$ cat config.mk
export PLATFORM = ihp-sg13g2
export DESIGN_NAME = sr_flag_arbiter_flat
export DESIGN_NICKNAME = d
export VERILOG_FILES = /design/src/rtl/sr_flag_arbiter_if.sv /design/src/rtl/sr_flag_arbiter.sv /design/src/flat_wrapper.sv
export SDC_FILE = /design/constraint.sdc
export NUM_CORES = 1
export LEC_CHECK = 0
export BUFFER_PORTS_ARGS = -buffer_cell sg13g2_buf_1
export CAP_MARGIN = 10
export CORE_MARGIN = 17
export CORE_UTILIZATION = 51
export CTS_BUF_LIST = sg13g2_buf_8
export CTS_CLUSTER_SIZE = 6
export DETAILED_ROUTE_END_ITERATION = 6
export PLACE_DENSITY = 0.86
export SLEW_MARGIN = 40
export SYNTH_ARGS = -nofsm -noshare
export SYNTH_HDL_FRONTEND = slang
export SYNTH_SLANG_ARGS = --single-unit
$ cat constraint.sdc
create_clock -name clk -period 1.9 [get_ports clk]
set_input_delay 0.19 -clock clk [delete_from_list [all_inputs] [get_ports clk]]
set_output_delay 0.19 -clock clk [all_outputs]
set_load 0.02 [all_outputs]
$ cat src/rtl/sr_flag_arbiter_if.sv
// Request/grant and flag-bank signals between the control units and the
// shared SR flag arbiter. Requesters drive req/op/idx (master side); the
// arbiter drives grants, S/R pulses, flag state and error (slave side).
interface sr_flag_arbiter_if #(
  parameter int N_REQ   = 4,
  parameter int N_FLAGS = 8,
  parameter int IDX_W   = $clog2(N_FLAGS)
);
  logic [N_REQ-1:0]       req;
  logic [2*N_REQ-1:0]     op;
  logic [IDX_W*N_REQ-1:0] idx;
  logic [N_REQ-1:0]       gnt;
  logic [N_FLAGS-1:0]     S;
  logic [N_FLAGS-1:0]     R;
  logic [N_FLAGS-1:0]     Q;
  logic                   err;

  modport master (
    output req, op, idx,
    input  gnt, S, R, Q, err
  );

  modport slave (
    input  req, op, idx,
    output gnt, S, R, Q, err
  );
endinterface

$ cat src/rtl/sr_flag_arbiter.sv
// Round-robin arbiter in front of a bank of SR flags. One granted op per
// two cycles: the IDLE edge picks a winner and registers its S/R/err
// pulse, the APPLY edge folds the pulse into Q and clears all pulses.
// S and R are decoded from a single op, so they can never overlap.
module sr_flag_arbiter #(
  parameter int N_REQ   = 4,
  parameter int N_FLAGS = 8,
  parameter int IDX_W   = $clog2(N_FLAGS)
) (
  input  logic              clk,
  input  logic              rst_n,
  sr_flag_arbiter_if.slave  bus
);

  localparam int PTR_W = (N_REQ > 1) ? $clog2(N_REQ) : 1;

  typedef enum logic [0:0] {
    ST_IDLE  = 1'b0,
    ST_APPLY = 1'b1
  } state_t;

  state_t             state_q;
  logic [PTR_W-1:0]   rr_q;
  logic [N_REQ-1:0]   gnt_q;
  logic [N_FLAGS-1:0] s_q;
  logic [N_FLAGS-1:0] r_q;
  logic [N_FLAGS-1:0] q_q;
  logic               err_q;

  logic               any_req_s;
  logic [PTR_W-1:0]   win_s;
  logic [PTR_W-1:0]   rr_d;
  logic [1:0]         op_w_s;
  logic [IDX_W-1:0]   idx_w_s;
  logic               idx_ok_s;
  logic               set_ok_s;
  logic               clr_ok_s;
  logic               err_d;
  logic [N_REQ-1:0]   gnt_d;
  logic [N_FLAGS-1:0] s_d;
  logic [N_FLAGS-1:0] r_d;

  // Modulo-N_REQ addition for pointer/candidate arithmetic (N_REQ need not be 2^k)
  function automatic logic [PTR_W-1:0] wrap_add(input logic [PTR_W-1:0] base, input int k);
    int sum;
    sum = int'(base) + k;
    if (sum >= N_REQ) begin
      sum = sum - N_REQ;
    end else begin
      sum = sum;
    end
    return PTR_W'(sum);
  endfunction

  // Round-robin winner search: scan downwards so the candidate closest to rr_q wins
  always_comb begin
    any_req_s = |bus.req;
    win_s     = {PTR_W{1'b0}};
    for (int k = N_REQ - 1; k >= 0; k--) begin
      if (bus.req[wrap_add(rr_q, k)]) begin
        win_s = wrap_add(rr_q, k);
      end else begin
        win_s = win_s;
      end
    end
    rr_d = wrap_add(win_s, 1);
  end

  // Decode the winner's op/idx into grant, one-hot S/R pulses and error
  always_comb begin
    op_w_s   = bus.op[2*int'(win_s) +: 2];
    idx_w_s  = bus.idx[IDX_W*int'(win_s) +: IDX_W];
    idx_ok_s = ({1'b0, idx_w_s} < (IDX_W+1)'(N_FLAGS));
    set_ok_s = 1'b0;
    clr_ok_s = 1'b0;
    err_d    = 1'b0;
    case (op_w_s)
      2'b01: begin
        set_ok_s = idx_ok_s;
        err_d    = ~idx_ok_s;
      end
      2'b10: begin
        clr_ok_s = idx_ok_s;
        err_d    = ~idx_ok_s;
      end
      2'b11: begin
        err_d = 1'b1;
      end
      default: begin
        err_d = 1'b0;
      end
    endcase
    for (int i = 0; i < N_REQ; i++) begin
      gnt_d[i] = (win_s == PTR_W'(i));
    end
    for (int f = 0; f < N_FLAGS; f++) begin
      s_d[f] = set_ok_s && (idx_w_s == IDX_W'(f));
      r_d[f] = clr_ok_s && (idx_w_s == IDX_W'(f));
    end
  end

  // Two-state control FSM with registered grant, pulses and flag bank
  always_ff @(posedge clk or negedge rst_n) begin
    if (!rst_n) begin
      state_q <= ST_IDLE;
      rr_q    <= {PTR_W{1'b0}};
      gnt_q   <= {N_REQ{1'b0}};
      s_q     <= {N_FLAGS{1'b0}};
      r_q     <= {N_FLAGS{1'b0}};
      q_q     <= {N_FLAGS{1'b0}};
      err_q   <= 1'b0;
    end else begin
      case (state_q)
        ST_IDLE: begin
          if (any_req_s) begin
            state_q <= ST_APPLY;
            rr_q    <= rr_d;
            gnt_q   <= gnt_d;
            s_q     <= s_d;
            r_q     <= r_d;
            err_q   <= err_d;
          end else begin
            state_q <= ST_IDLE;
            gnt_q   <= {N_REQ{1'b0}};
            s_q     <= {N_FLAGS{1'b0}};
            r_q     <= {N_FLAGS{1'b0}};
            err_q   <= 1'b0;
          end
        end
        ST_APPLY: begin
          state_q <= ST_IDLE;
          q_q     <= (q_q | s_q) & ~r_q;
          gnt_q   <= {N_REQ{1'b0}};
          s_q     <= {N_FLAGS{1'b0}};
          r_q     <= {N_FLAGS{1'b0}};
          err_q   <= 1'b0;
        end
        default: begin
          state_q <= ST_IDLE;
          gnt_q   <= {N_REQ{1'b0}};
          s_q     <= {N_FLAGS{1'b0}};
          r_q     <= {N_FLAGS{1'b0}};
          err_q   <= 1'b0;
        end
      endcase
    end
  end

  assign bus.gnt = gnt_q;
  assign bus.S   = s_q;
  assign bus.R   = r_q;
  assign bus.Q   = q_q;
  assign bus.err = err_q;

endmodule

$ cat src/flat_wrapper.sv
// flat-port wrapper written by rule: the top's interface ports become plain ports
module sr_flag_arbiter_flat 
#(
  parameter int N_REQ   = 4,
  parameter int N_FLAGS = 8,
  parameter int IDX_W   = $clog2(N_FLAGS)
)
  (clk, rst_n, bus_req, bus_op, bus_idx, bus_gnt, bus_S, bus_R, bus_Q, bus_err);
  sr_flag_arbiter_if #(.N_REQ(N_REQ), .N_FLAGS(N_FLAGS), .IDX_W(IDX_W)) bus_i ();
  input  logic clk;
  input  logic rst_n;
  input wire logic [$bits(bus_i.req)-1:0] bus_req;
  input wire logic [$bits(bus_i.op)-1:0] bus_op;
  input wire logic [$bits(bus_i.idx)-1:0] bus_idx;
  output wire logic [$bits(bus_i.gnt)-1:0] bus_gnt;
  output wire logic [$bits(bus_i.S)-1:0] bus_S;
  output wire logic [$bits(bus_i.R)-1:0] bus_R;
  output wire logic [$bits(bus_i.Q)-1:0] bus_Q;
  output wire logic [$bits(bus_i.err)-1:0] bus_err;
  assign bus_i.req = bus_req;
  assign bus_i.op = bus_op;
  assign bus_i.idx = bus_idx;
  assign bus_gnt = bus_i.gnt;
  assign bus_S = bus_i.S;
  assign bus_R = bus_i.R;
  assign bus_Q = bus_i.Q;
  assign bus_err = bus_i.err;
  sr_flag_arbiter #(.N_REQ(N_REQ), .N_FLAGS(N_FLAGS), .IDX_W(IDX_W)) u_core (.clk(clk), .rst_n(rst_n), .bus(bus_i));
endmodule
# == Word-level counts from Yosys, hierarchy flattened ==
# Cells that the tools add are included.
# classes
addsub,9
n_mul,1
order_cmp,9
n_eq_ne,13
n_shift,2
muxes,30
bitwise,4
n_reduce_logical,20
# ops
cell,n
case mux 8 bit (2 select lines),2
indexed part select 12 x 32 -> 3 bit,1
two-way mux 2 bit,9
logical AND 1 bit,16
two-way mux 8 bit,2
== test 3 bit (second input constant),4
greater-or-equal comparator 3 bit (second input constant),4
< comparator 2 x 3 -> 1 bit (second input constant),4
subtractor 2 x 1 -> 2 bit (second input constant),5
two-way mux 1 bit,9
AND 8 bit,1
binary-select mux 1 bit (select 2 bit),4
== test 2 bit (second input constant),4
inverter 8 bit,1
OR 8 bit,1
case mux 4 bit (2 select lines),1
indexed part select 8 x 4 -> 2 bit,1
adder 2 x 1 -> 3 bit (second input constant),2
adder 2 x 2 -> 3 bit (second input constant),2
== test 3 x 2 -> 1 bit (second input constant),2
== test 2 x 1 -> 1 bit (second input constant),2
multiplier 2 x 2 -> 4 bit (first input constant),1
two-way mux 4 bit,1
case mux 1 bit (2 select lines),2
other kinds (7),7
# totals
register_bits,32
in_bits,26
out_inout_bits,29
elab_cells,95

# == Longest topological paths before layout ==
# Gate-level depths: netlist of run 1.
# logic_depth
depth_word,15
depth_mapped,8
ltp_nobuf,6

# == Worst setup path before layout of run 1 ==
# OpenSTA, ideal clock, no wires.
# synth_timing
path_type,reg-to-reg
from,register u_core.rr_q[1]
to,"register u_core.s_q[0], in the netlist u_core.bus.S[0]"
setup_time_ps,122
arrival_time_ps,1197
t_required_ps,1778
path_slack_ps,581
stages_incl_launch_ff,8
n_path_buf,2
synth_period_minus_slack_ps,1319
path_cell_list,dfrbpq_1 > mux2_1 > a221oi_1 > buf_2 > buf_8 > mux4_1 > or4_2 > nor2_1
# synth_via
elab_chain_len,15
word_cells_on_any_way,36
cone_classes,add/sub (7); mul (1); order compare (4); eq/ne (1); shift (2); mux (19); reduce/logical (2)
# synth_lines
item,line,source
"start, declared",sr_flag_arbiter.sv:23,logic [PTR_W-1:0] rr_q;
"start signal, assigned",sr_flag_arbiter.sv:106,rr_q <= {PTR_W{1'b0}};
"start signal, assigned",sr_flag_arbiter.sv:117,rr_q <= rr_d;
adder 2 x 2 -> 3 bit,sr_flag_arbiter.sv:46,sum = int'(base) + k;
greater-or-equal comparator 3 bit or subtractor 2 x 1 -> 2 bit (tied branches),"sr_flag_arbiter.sv:47, sr_flag_arbiter.sv:48",
two-way mux 2 bit,sr_flag_arbiter.sv:47,if (sum >= N_REQ) begin
binary-select mux 1 bit (select 2 bit),sr_flag_arbiter.sv:60,"if (bus.req[wrap_add(rr_q, k)]) begin"
two-way mux 1 bit (implied by the code),sr_flag_arbiter.sv:60,
two-way mux 2 bit (3 in series),sr_flag_arbiter.sv:60,
two-way mux 2 bit *,sr_flag_arbiter.sv:60,
multiplier 2 x 2 -> 4 bit or indexed part select 8 x 4 -> 2 bit (tied branches),"sr_flag_arbiter.sv:72, sr_flag_arbiter.sv:71",
indexed part select 12 x 32 -> 3 bit or == test 2 x 1 -> 1 bit (tied branches),"sr_flag_arbiter.sv:72, sr_flag_arbiter.sv:77",
zero test 3 bit or two-way mux 1 bit (tied branches),"sr_flag_arbiter.sv:97, sr_flag_arbiter.sv:77",
logical AND 1 bit *,sr_flag_arbiter.sv:97,s_d[f] = set_ok_s && (idx_w_s == IDX_W'(f));
two-way mux 8 bit *,sr_flag_arbiter.sv:115,if (any_req_s) begin
case mux 8 bit (2 select lines) *,sr_flag_arbiter.sv:113,case (state_q)
"end signal, assigned",sr_flag_arbiter.sv:108,s_q <= {N_FLAGS{1'b0}};
"end signal, assigned",sr_flag_arbiter.sv:125,s_q <= {N_FLAGS{1'b0}};
"end signal, assigned",sr_flag_arbiter.sv:134,s_q <= {N_FLAGS{1'b0}};
"end, declared",sr_flag_arbiter.sv:25,logic [N_FLAGS-1:0] s_q;
# Mark *: on every way between the ends. The rest lies on a longest branch, timed or not. The select of a mux whose other input is x is not followed.
# A chain may end at the register's enable or synchronous reset.

# == Final worst setup path of run 1 ==
# layout_timing
from,register u_core.rr_q[1]
to,"register u_core.s_q[2], in the netlist u_core.bus.S[2]"
# layout_via
elab_chain_len,15
word_cells_on_any_way,36
cone_classes,add/sub (7); mul (1); order compare (4); eq/ne (2); shift (2); mux (19); reduce/logical (1)
# layout_lines
item,line
adder 2 x 2 -> 3 bit,sr_flag_arbiter.sv:46
greater-or-equal comparator 3 bit or subtractor 2 x 1 -> 2 bit (tied branches),"sr_flag_arbiter.sv:47, sr_flag_arbiter.sv:48"
two-way mux 2 bit,sr_flag_arbiter.sv:47
binary-select mux 1 bit (select 2 bit),sr_flag_arbiter.sv:60
two-way mux 1 bit (implied by the code),sr_flag_arbiter.sv:60
two-way mux 2 bit (3 in series),sr_flag_arbiter.sv:60
two-way mux 2 bit *,sr_flag_arbiter.sv:60
multiplier 2 x 2 -> 4 bit or indexed part select 8 x 4 -> 2 bit (tied branches),"sr_flag_arbiter.sv:72, sr_flag_arbiter.sv:71"
indexed part select 12 x 32 -> 3 bit or == test 2 x 1 -> 1 bit (tied branches),"sr_flag_arbiter.sv:72, sr_flag_arbiter.sv:77"
== test 3 x 2 -> 1 bit or two-way mux 1 bit (tied branches),"sr_flag_arbiter.sv:97, sr_flag_arbiter.sv:77"
logical AND 1 bit *,sr_flag_arbiter.sv:97
two-way mux 8 bit *,sr_flag_arbiter.sv:115
case mux 8 bit (2 select lines) *,sr_flag_arbiter.sv:113
# Marks and branches as above.

==> impl_metrics.py, run 1 <==
metrics = {
    "status": {
        "outcome": "finished, final reports clean",
    },
    "cts": {
        "cts.clk_slew.worst_paths_ns": 0.02,
        "clock-sinks": 32,
        "clockBufferDepth": 2,
        "cts_buffers": 9,
        "root_buffer": "buf_8",
        "cts_setup_buffers": 0,
        "hold_buffers": 0,
        "cts_tree": "done",
        "cts_resized": 0,
        "clk_latency_ns": 0.16,
        "ctsHtreeMaxLevel": 3,
    },
    "place": {
        "finalWeightedCongestion": 0.562,
        "place_area_mm2": 0.00295,
        "dpl.hpwl_um": 3840,
        "portBuffers": 54,
        "dp_slack_ns": 0.251,
    },
    "timing": {
        "finalHoldViolCount": 0,
        "period_share_pct": 86.4,
        "rsz0062_at_grt": "no",
        "drv_fanout": 0,
        "timing.final.ws_setup_ns": 0.258,
        "finalClockSkew_ns": 0.00322,
        "tightest_slew_ns": 0.259,
        "drv_slew": 0,
        "period_needed_ns": 1.64,
        "slew_headroom_pct": 89.7,
        "setup_violations": 0,
        "clock.fmax_mhz": 609,
        "fin_tns_setup_ns": 0,
        "holdWs_ns": 0.262,
    },
    "finish": {
        "final_area_mm2": 0.00316,
        "layout_common_cells": "66 x buf_1, 32 x dfrbpq_1, 22 x a21oi_1",
        "antenna_cells": 0,
        "n_fill_cell": 223,
        "nNetsFinal": 217,
        "area_growth_pct": 24.3,
        "drive_gt1_share_pct": 6.35,
        "final_common_cell": "buf_1",
    },
    "route": {
        "ant_nets": 0,
        "drt-initial-drc-count": 43,
        "wl_metal2_um": 2390,
        "wl_metal4_um": 43,
        "via_per_inst": 5.57,
        "drcViolationCount": 0,
        "drt-wirelength-per-cell_um": 24.2,
        "firstDrtPassIters": 4,
        "routed_wl_um": 4570,
        "vias": 1052,
        "wl_metal3_um": 2130,
    },
    "setup_path": {
        "cp-start-kind": "flop",
        "r2r-end": "u_core.bus.S[2]",
        "crit_path_max_fanout": 8,
        "arrival_ns": 1.68,
        "crit_required_ns": 1.94,
        "reg2reg_slack_ns": 0.26,
        "critical_path_class": "reg2reg",
        "reg2reg_depth": 7,
        "regToRegStartpoint": "u_core.rr_q[1]",
        "crit_path_end_kind": "flop",
    },
    "synthesis": {
        "synthCells": 119,
        "synth_area_leaders": "dfrbpq_1 62%, mux4_1 10%, a21oi_1 7.9%",
        "synth_area_mm2": 0.00254,
        "avgSynthCellArea_um2": 21.4,
        "synth-seq-cells": 32,
        "yosys_warnings": 1,
        "synth_top_area_share_pct": 61.7,
        "synth_top_area_cell": "dfrbpq_1",
        "synth_nets": 145,
        "seq_area_frac_synth_pct": 61.7,
        "ys_types": 20,
    },
    "power_and_ir_drop": {
        "seq_power_share_pct": 53.0,
        "power.total_mw": 2.19,
        "powerDensity_mw_per_mm2": 694,
        "swShare_pct": 23.2,
        "total_leakage_power_nw": 120,
        "pwr-share-clk_pct": 23.6,
        "p_int_mw": 1.69,
        "power_frac_comb_pct": 23.4,
        "ir_worst_vdd_mv": 4.45,
        "power_switching_uw": 508,
    },
    "global_route": {
        "antenna_found_initial": 0,
        "grtUsageTotal_pct": 5.95,
        "grt_overflow": 0,
        "first_global_vias": 1103,
        "grt_max_degree": 9,
        "grt_pass1_wl_um": 7020,
    },
    "die": {
        "n_tap_cell": 0,
        "fp.dieArea_mm2": 0.0109,
        "row_count": 18,
        "initial_utilization_pct": 53.3,
        "die_h_um": 105,
        "core_area_mm2": 0.00477,
        "die_w_um": 105,
        "pin_count": 55,
    },
    "job": {
        "cap_viol_max_count": 0,
    },
    "worst_hold_path": {
        "min-delay-start": "u_core.bus.R[1]",
        "min_delay_worst_endpoint": "u_core.bus.Q[1]",
        "worstHoldPathType": "reg2reg",
        "holdPathStages": 1,
    },
}
==> critical path, stage by stage (launching register included) <==
cell	delay [ns]
dfrbpq_1	0.23
mux2_1	0.18
a221oi_1	0.16
buf_1	0.19
buf_1	0.22
mux4_1	0.21
or4_2	0.28
nor2_1	0.06
==> worst max-delay path by stage <==
stage	startpoint	endpoint	slack, ns	depth (start not counted)
5_1_grt	u_core.rr_q[1]	u_core.bus.R[3]	0.17	7
6_report	u_core.rr_q[1]	u_core.bus.S[2]	0.26	7
2_1_floorplan	u_core.rr_q[1]	u_core.bus.S[0]	0.58	7
3_3_place_gp	bus_req[2]	u_core.bus.R[0]	0.32	8
4_1_cts	u_core.rr_q[1]	u_core.bus.R[0]	0.26	7
3_5_place_dp	bus_req[2]	u_core.bus.R[0]	0.25	8
==> kinds of logic (layout without fill, tap and decap cells) <==
family                    Yosys count  count (layout)  synth area share, %
and+or+nand+nor                    38              38                 12.7
DFF                                32              32                 61.7
AOI/OAI and AO/OA                  23              23                 8.42
buffers and inverters              17              87                 5.42
muxes                               8               8                 11.2
xor gates and xnor gates            1               1                0.571
==> power by group through the flow <==
stage | registers (mW) | logic [mW] | clock network [mW]
final | 1.16 | 0.514 | 0.517
after global routing | 1.17 | 0.558 | 0.552
after CTS | 1.16 | 0.519 | 0.528
after detailed placement | 1.17 | 0.519 | 0
after global placement | 1.16 | 0.498 | 0
after floorplan | 1.23 | 0.328 | 0
==> layout make-up <==
class / count / area (um^2) / share of cell area [%]
sequential: 32 / 1570 / 49.6
multi-input combinational: 70 / 836 / 26.5
timing repair buffer: 66 / 479 / 15.2
clock buffer: 9 / 212 / 6.72
inverter: 12 / 65.3 / 2.07
==> flip-flops by register name, indices dropped and copies added (netlist names) <==
signal	cells
u_core.bus.S	8
u_core.bus.Q	8
u_core.bus.gnt	4
u_core.rr_q	2
u_core.state_q	1
u_core.bus.err	1
u_core.bus.R	8
==> per-stage QoR <==
| step | utilization (%) | cells |
|---|---|---|
| 6_report | 66.3 | 189 |
| 5_1_grt | 66.3 | 189 |
| 4_1_cts | 66.3 | 189 |
| 3_5_place_dp | 61.8 | 180 |
| 3_3_place_gp | 61.8 | 180 |
| 2_1_floorplan | - | 119 |
==> Yosys cell counts (all sizes together) <==
cell / count
mux2: 1
xnor2: 1
or2: 1
nor2: 22
nor3: 3
dfrbpq: 32
mux4: 7
nand2b: 3
inv: 12
nand3: 1
or4: 2
nand2: 3
a221oi: 1
a21oi: 22
buf: 5
nor4: 1
nand4: 2
==> metal layers <==
layer   GRT usage [%]  up-vias  part of all wire [%]
Metal1              -      584                     -
Metal2           15.1      460                    52
Metal3           9.39        8                    47
Metal4              0        0                  0.94
Metal5              0        -                     0
(Power assumes the default switching activity.)
==> run 2, diff against run 1 <==
--- a/config.mk
+++ b/config.mk
@@ -5,13 +5,14 @@
 export SDC_FILE = /design/constraint.sdc
 export NUM_CORES = 1
 export LEC_CHECK = 0
-export BUFFER_PORTS_ARGS = -buffer_cell sg13g2_buf_1
+export BUFFER_PORTS_ARGS = -buffer_cell sg13g2_buf_4
 export CAP_MARGIN = 10
 export CORE_MARGIN = 17
 export CORE_UTILIZATION = 51
 export CTS_BUF_LIST = sg13g2_buf_8
-export CTS_CLUSTER_SIZE = 6
+export CTS_CLUSTER_SIZE = 8
 export DETAILED_ROUTE_END_ITERATION = 6
+export MAX_ROUTING_LAYER = Metal4
 export PLACE_DENSITY = 0.86
 export SLEW_MARGIN = 40
 export SYNTH_ARGS = -nofsm -noshare
==> impl_metrics.py, run 2 (synthesized netlist as in run 1, its figures left out) <==
metrics = {
    "timing": {
        "clock.fmax_mhz": 602,
        "finalClockSkew_ns": 0.00179,
        "finalHoldViolCount": 0,
        "drv_fanout": 0,
        "period_share_pct": 87.4,
        "rsz0062_at_grt": "no",
        "fin_tns_setup_ns": 0,
        "drv_slew": 0,
        "period_needed_ns": 1.66,
        "setup_violations": 0,
        "slew_headroom_pct": 88.3,
        "tightest_slew_ns": 0.294,
    },
    "power_and_ir_drop": {
        "ir_worst_vdd_mv": 9.15,
        "power.total_mw": 2.29,
        "total_leakage_power_nw": 105,
        "powerDensity_mw_per_mm2": 645,
    },
    "route": {
        "ant_nets": 0,
        "firstDrtPassIters": 4,
        "wl_metal3_um": 2370,
        "top_layer": "Metal4",
        "drcViolationCount": 0,
        "routed_wl_um": 5050,
        "wl_metal4_um": 96,
        "drt-wirelength-per-cell_um": 26.8,
        "via_per_inst": 5.90,
        "vias": 1110,
        "wl_metal2_um": 2580,
        "drt-initial-drc-count": 52,
    },
    "cts": {
        "clk_latency_ns": 0.16,
        "cts_buffers": 9,
        "ctsHtreeMaxLevel": 3,
        "clock-sinks": 32,
        "root_buffer": "buf_8",
        "clockBufferDepth": 2,
        "cts_setup_buffers": 0,
        "hold_buffers": 0,
        "cts.clk_slew.worst_paths_ns": 0.02,
        "cts_resized": 0,
        "cts_tree": "done",
    },
    "setup_path": {
        "critical_path_class": "reg2reg",
        "reg2reg_depth": 7,
        "crit_end": "u_core.bus.S[1]",
        "r2r-end": "u_core.bus.S[1]",
        "crit_path_end_kind": "flop",
        "regToRegStartpoint": "u_core.rr_q[1]",
        "crit_path_max_fanout": 8,
        "startpoint": "u_core.rr_q[1]",
        "reg2reg_slack_ns": 0.24,
        "crit_required_ns": 1.93,
        "arrival_ns": 1.70,
        "cp-start-kind": "flop",
    },
    "die": {
        "fp.dieArea_mm2": 0.0109,
        "die_w_um": 105,
        "initial_utilization_pct": 53.3,
        "row_count": 18,
        "core_area_mm2": 0.00477,
        "n_tap_cell": 0,
        "pin_count": 55,
        "die_h_um": 105,
    },
    "finish": {
        "antenna_cells": 0,
        "final_core_util_pct": 74.4,
        "nNetsFinal": 216,
        "area_growth_pct": 39.5,
        "final_area_mm2": 0.00355,
        "n_fill_cell": 217,
        "drive_gt1_share_pct": 35.1,
        "final_common_cell": "buf_4",
        "layout_common_cells": "54 x buf_4, 32 x dfrbpq_1, 22 x a21oi_1",
    },
    "global_route": {
        "grt_overflow": 0,
        "grt_max_degree": 9,
        "antenna_found_initial": 0,
        "first_global_vias": 1151,
        "grt_pass1_wl_um": 7930,
        "grtUsageTotal_pct": 9.50,
    },
    "place": {
        "portBuffers": 54,
        "place_area_mm2": 0.00333,
        "dpl.hpwl_um": 4240,
        "finalWeightedCongestion": 0.704,
    },
    "job": {
        "cap_viol_max_count": 0,
    },
    "worst_hold_path": {
        "worstHoldPathType": "in2async",
    },
    "status": {
        "outcome": "finished, final reports clean",
    },
}
run 2: cell types whose count changed in the layout (fill, tap and decap cells not counted):
cell | previous run | this run
buf_1 | 66 | 11
buf_4 | 0 | 54
run 2: final cells by class:
cell class	instances	area, um^2	area share (%)
clock buffers	9	212	5.99
repair buffers	65	864	24.4
flip-flops and latches	32	1570	44.2
multi-input cells	70	836	23.6
inverters	12	65.3	1.84
run 2: how the worst min path moves through the flow:
stage                         start  cells after the start              end  slack (ns)
global route                  rst_n                      1  u_core.bus.Q[1]        0.22
floorplan                     rst_n                      0  u_core.bus.Q[0]        0.29
detailed placement  u_core.bus.R[2]                      1  u_core.bus.Q[2]        0.26
CTS                           rst_n                      1  u_core.bus.Q[0]        0.22
finish                        rst_n                      1  u_core.bus.Q[1]        0.22
global placement    u_core.bus.R[0]                      1  u_core.bus.Q[0]        0.26
run 2: power by group:
group | switching, mW | internal [mW]
clock | 0.164 | 0.346
combinational | 0.292 | 0.314
sequential | 0.0579 | 1.11
run 2: worst max-delay path, stage by stage, from the launching register on:
cell	delay [ns]
dfrbpq_1	0.24
mux2_1	0.19
a221oi_1	0.14
buf_1	0.19
buf_1	0.22
mux4_1	0.21
or4_2	0.28
nor2_1	0.07
run 2: layer usage:
metal / up-vias / track usage (%)
Metal5: - / -
Metal1: 587 / -
Metal4: 0 / 0
Metal2: 501 / 17.3
Metal3: 22 / 10.8
run 2: per-stage QoR:
| step | setup WS, ns | hold WS [ns] | instances |
|---|---|---|---|
| after floorplan | 0.581 | 0.287 | 119 |
| after global placement | 0.346 | 0.256 | 179 |
| after detailed placement | 0.253 | 0.265 | 179 |
| after CTS | 0.243 | 0.219 | 188 |
| after global routing | 0.130 | 0.218 | 188 |
| final | 0.239 | 0.222 | 188 |
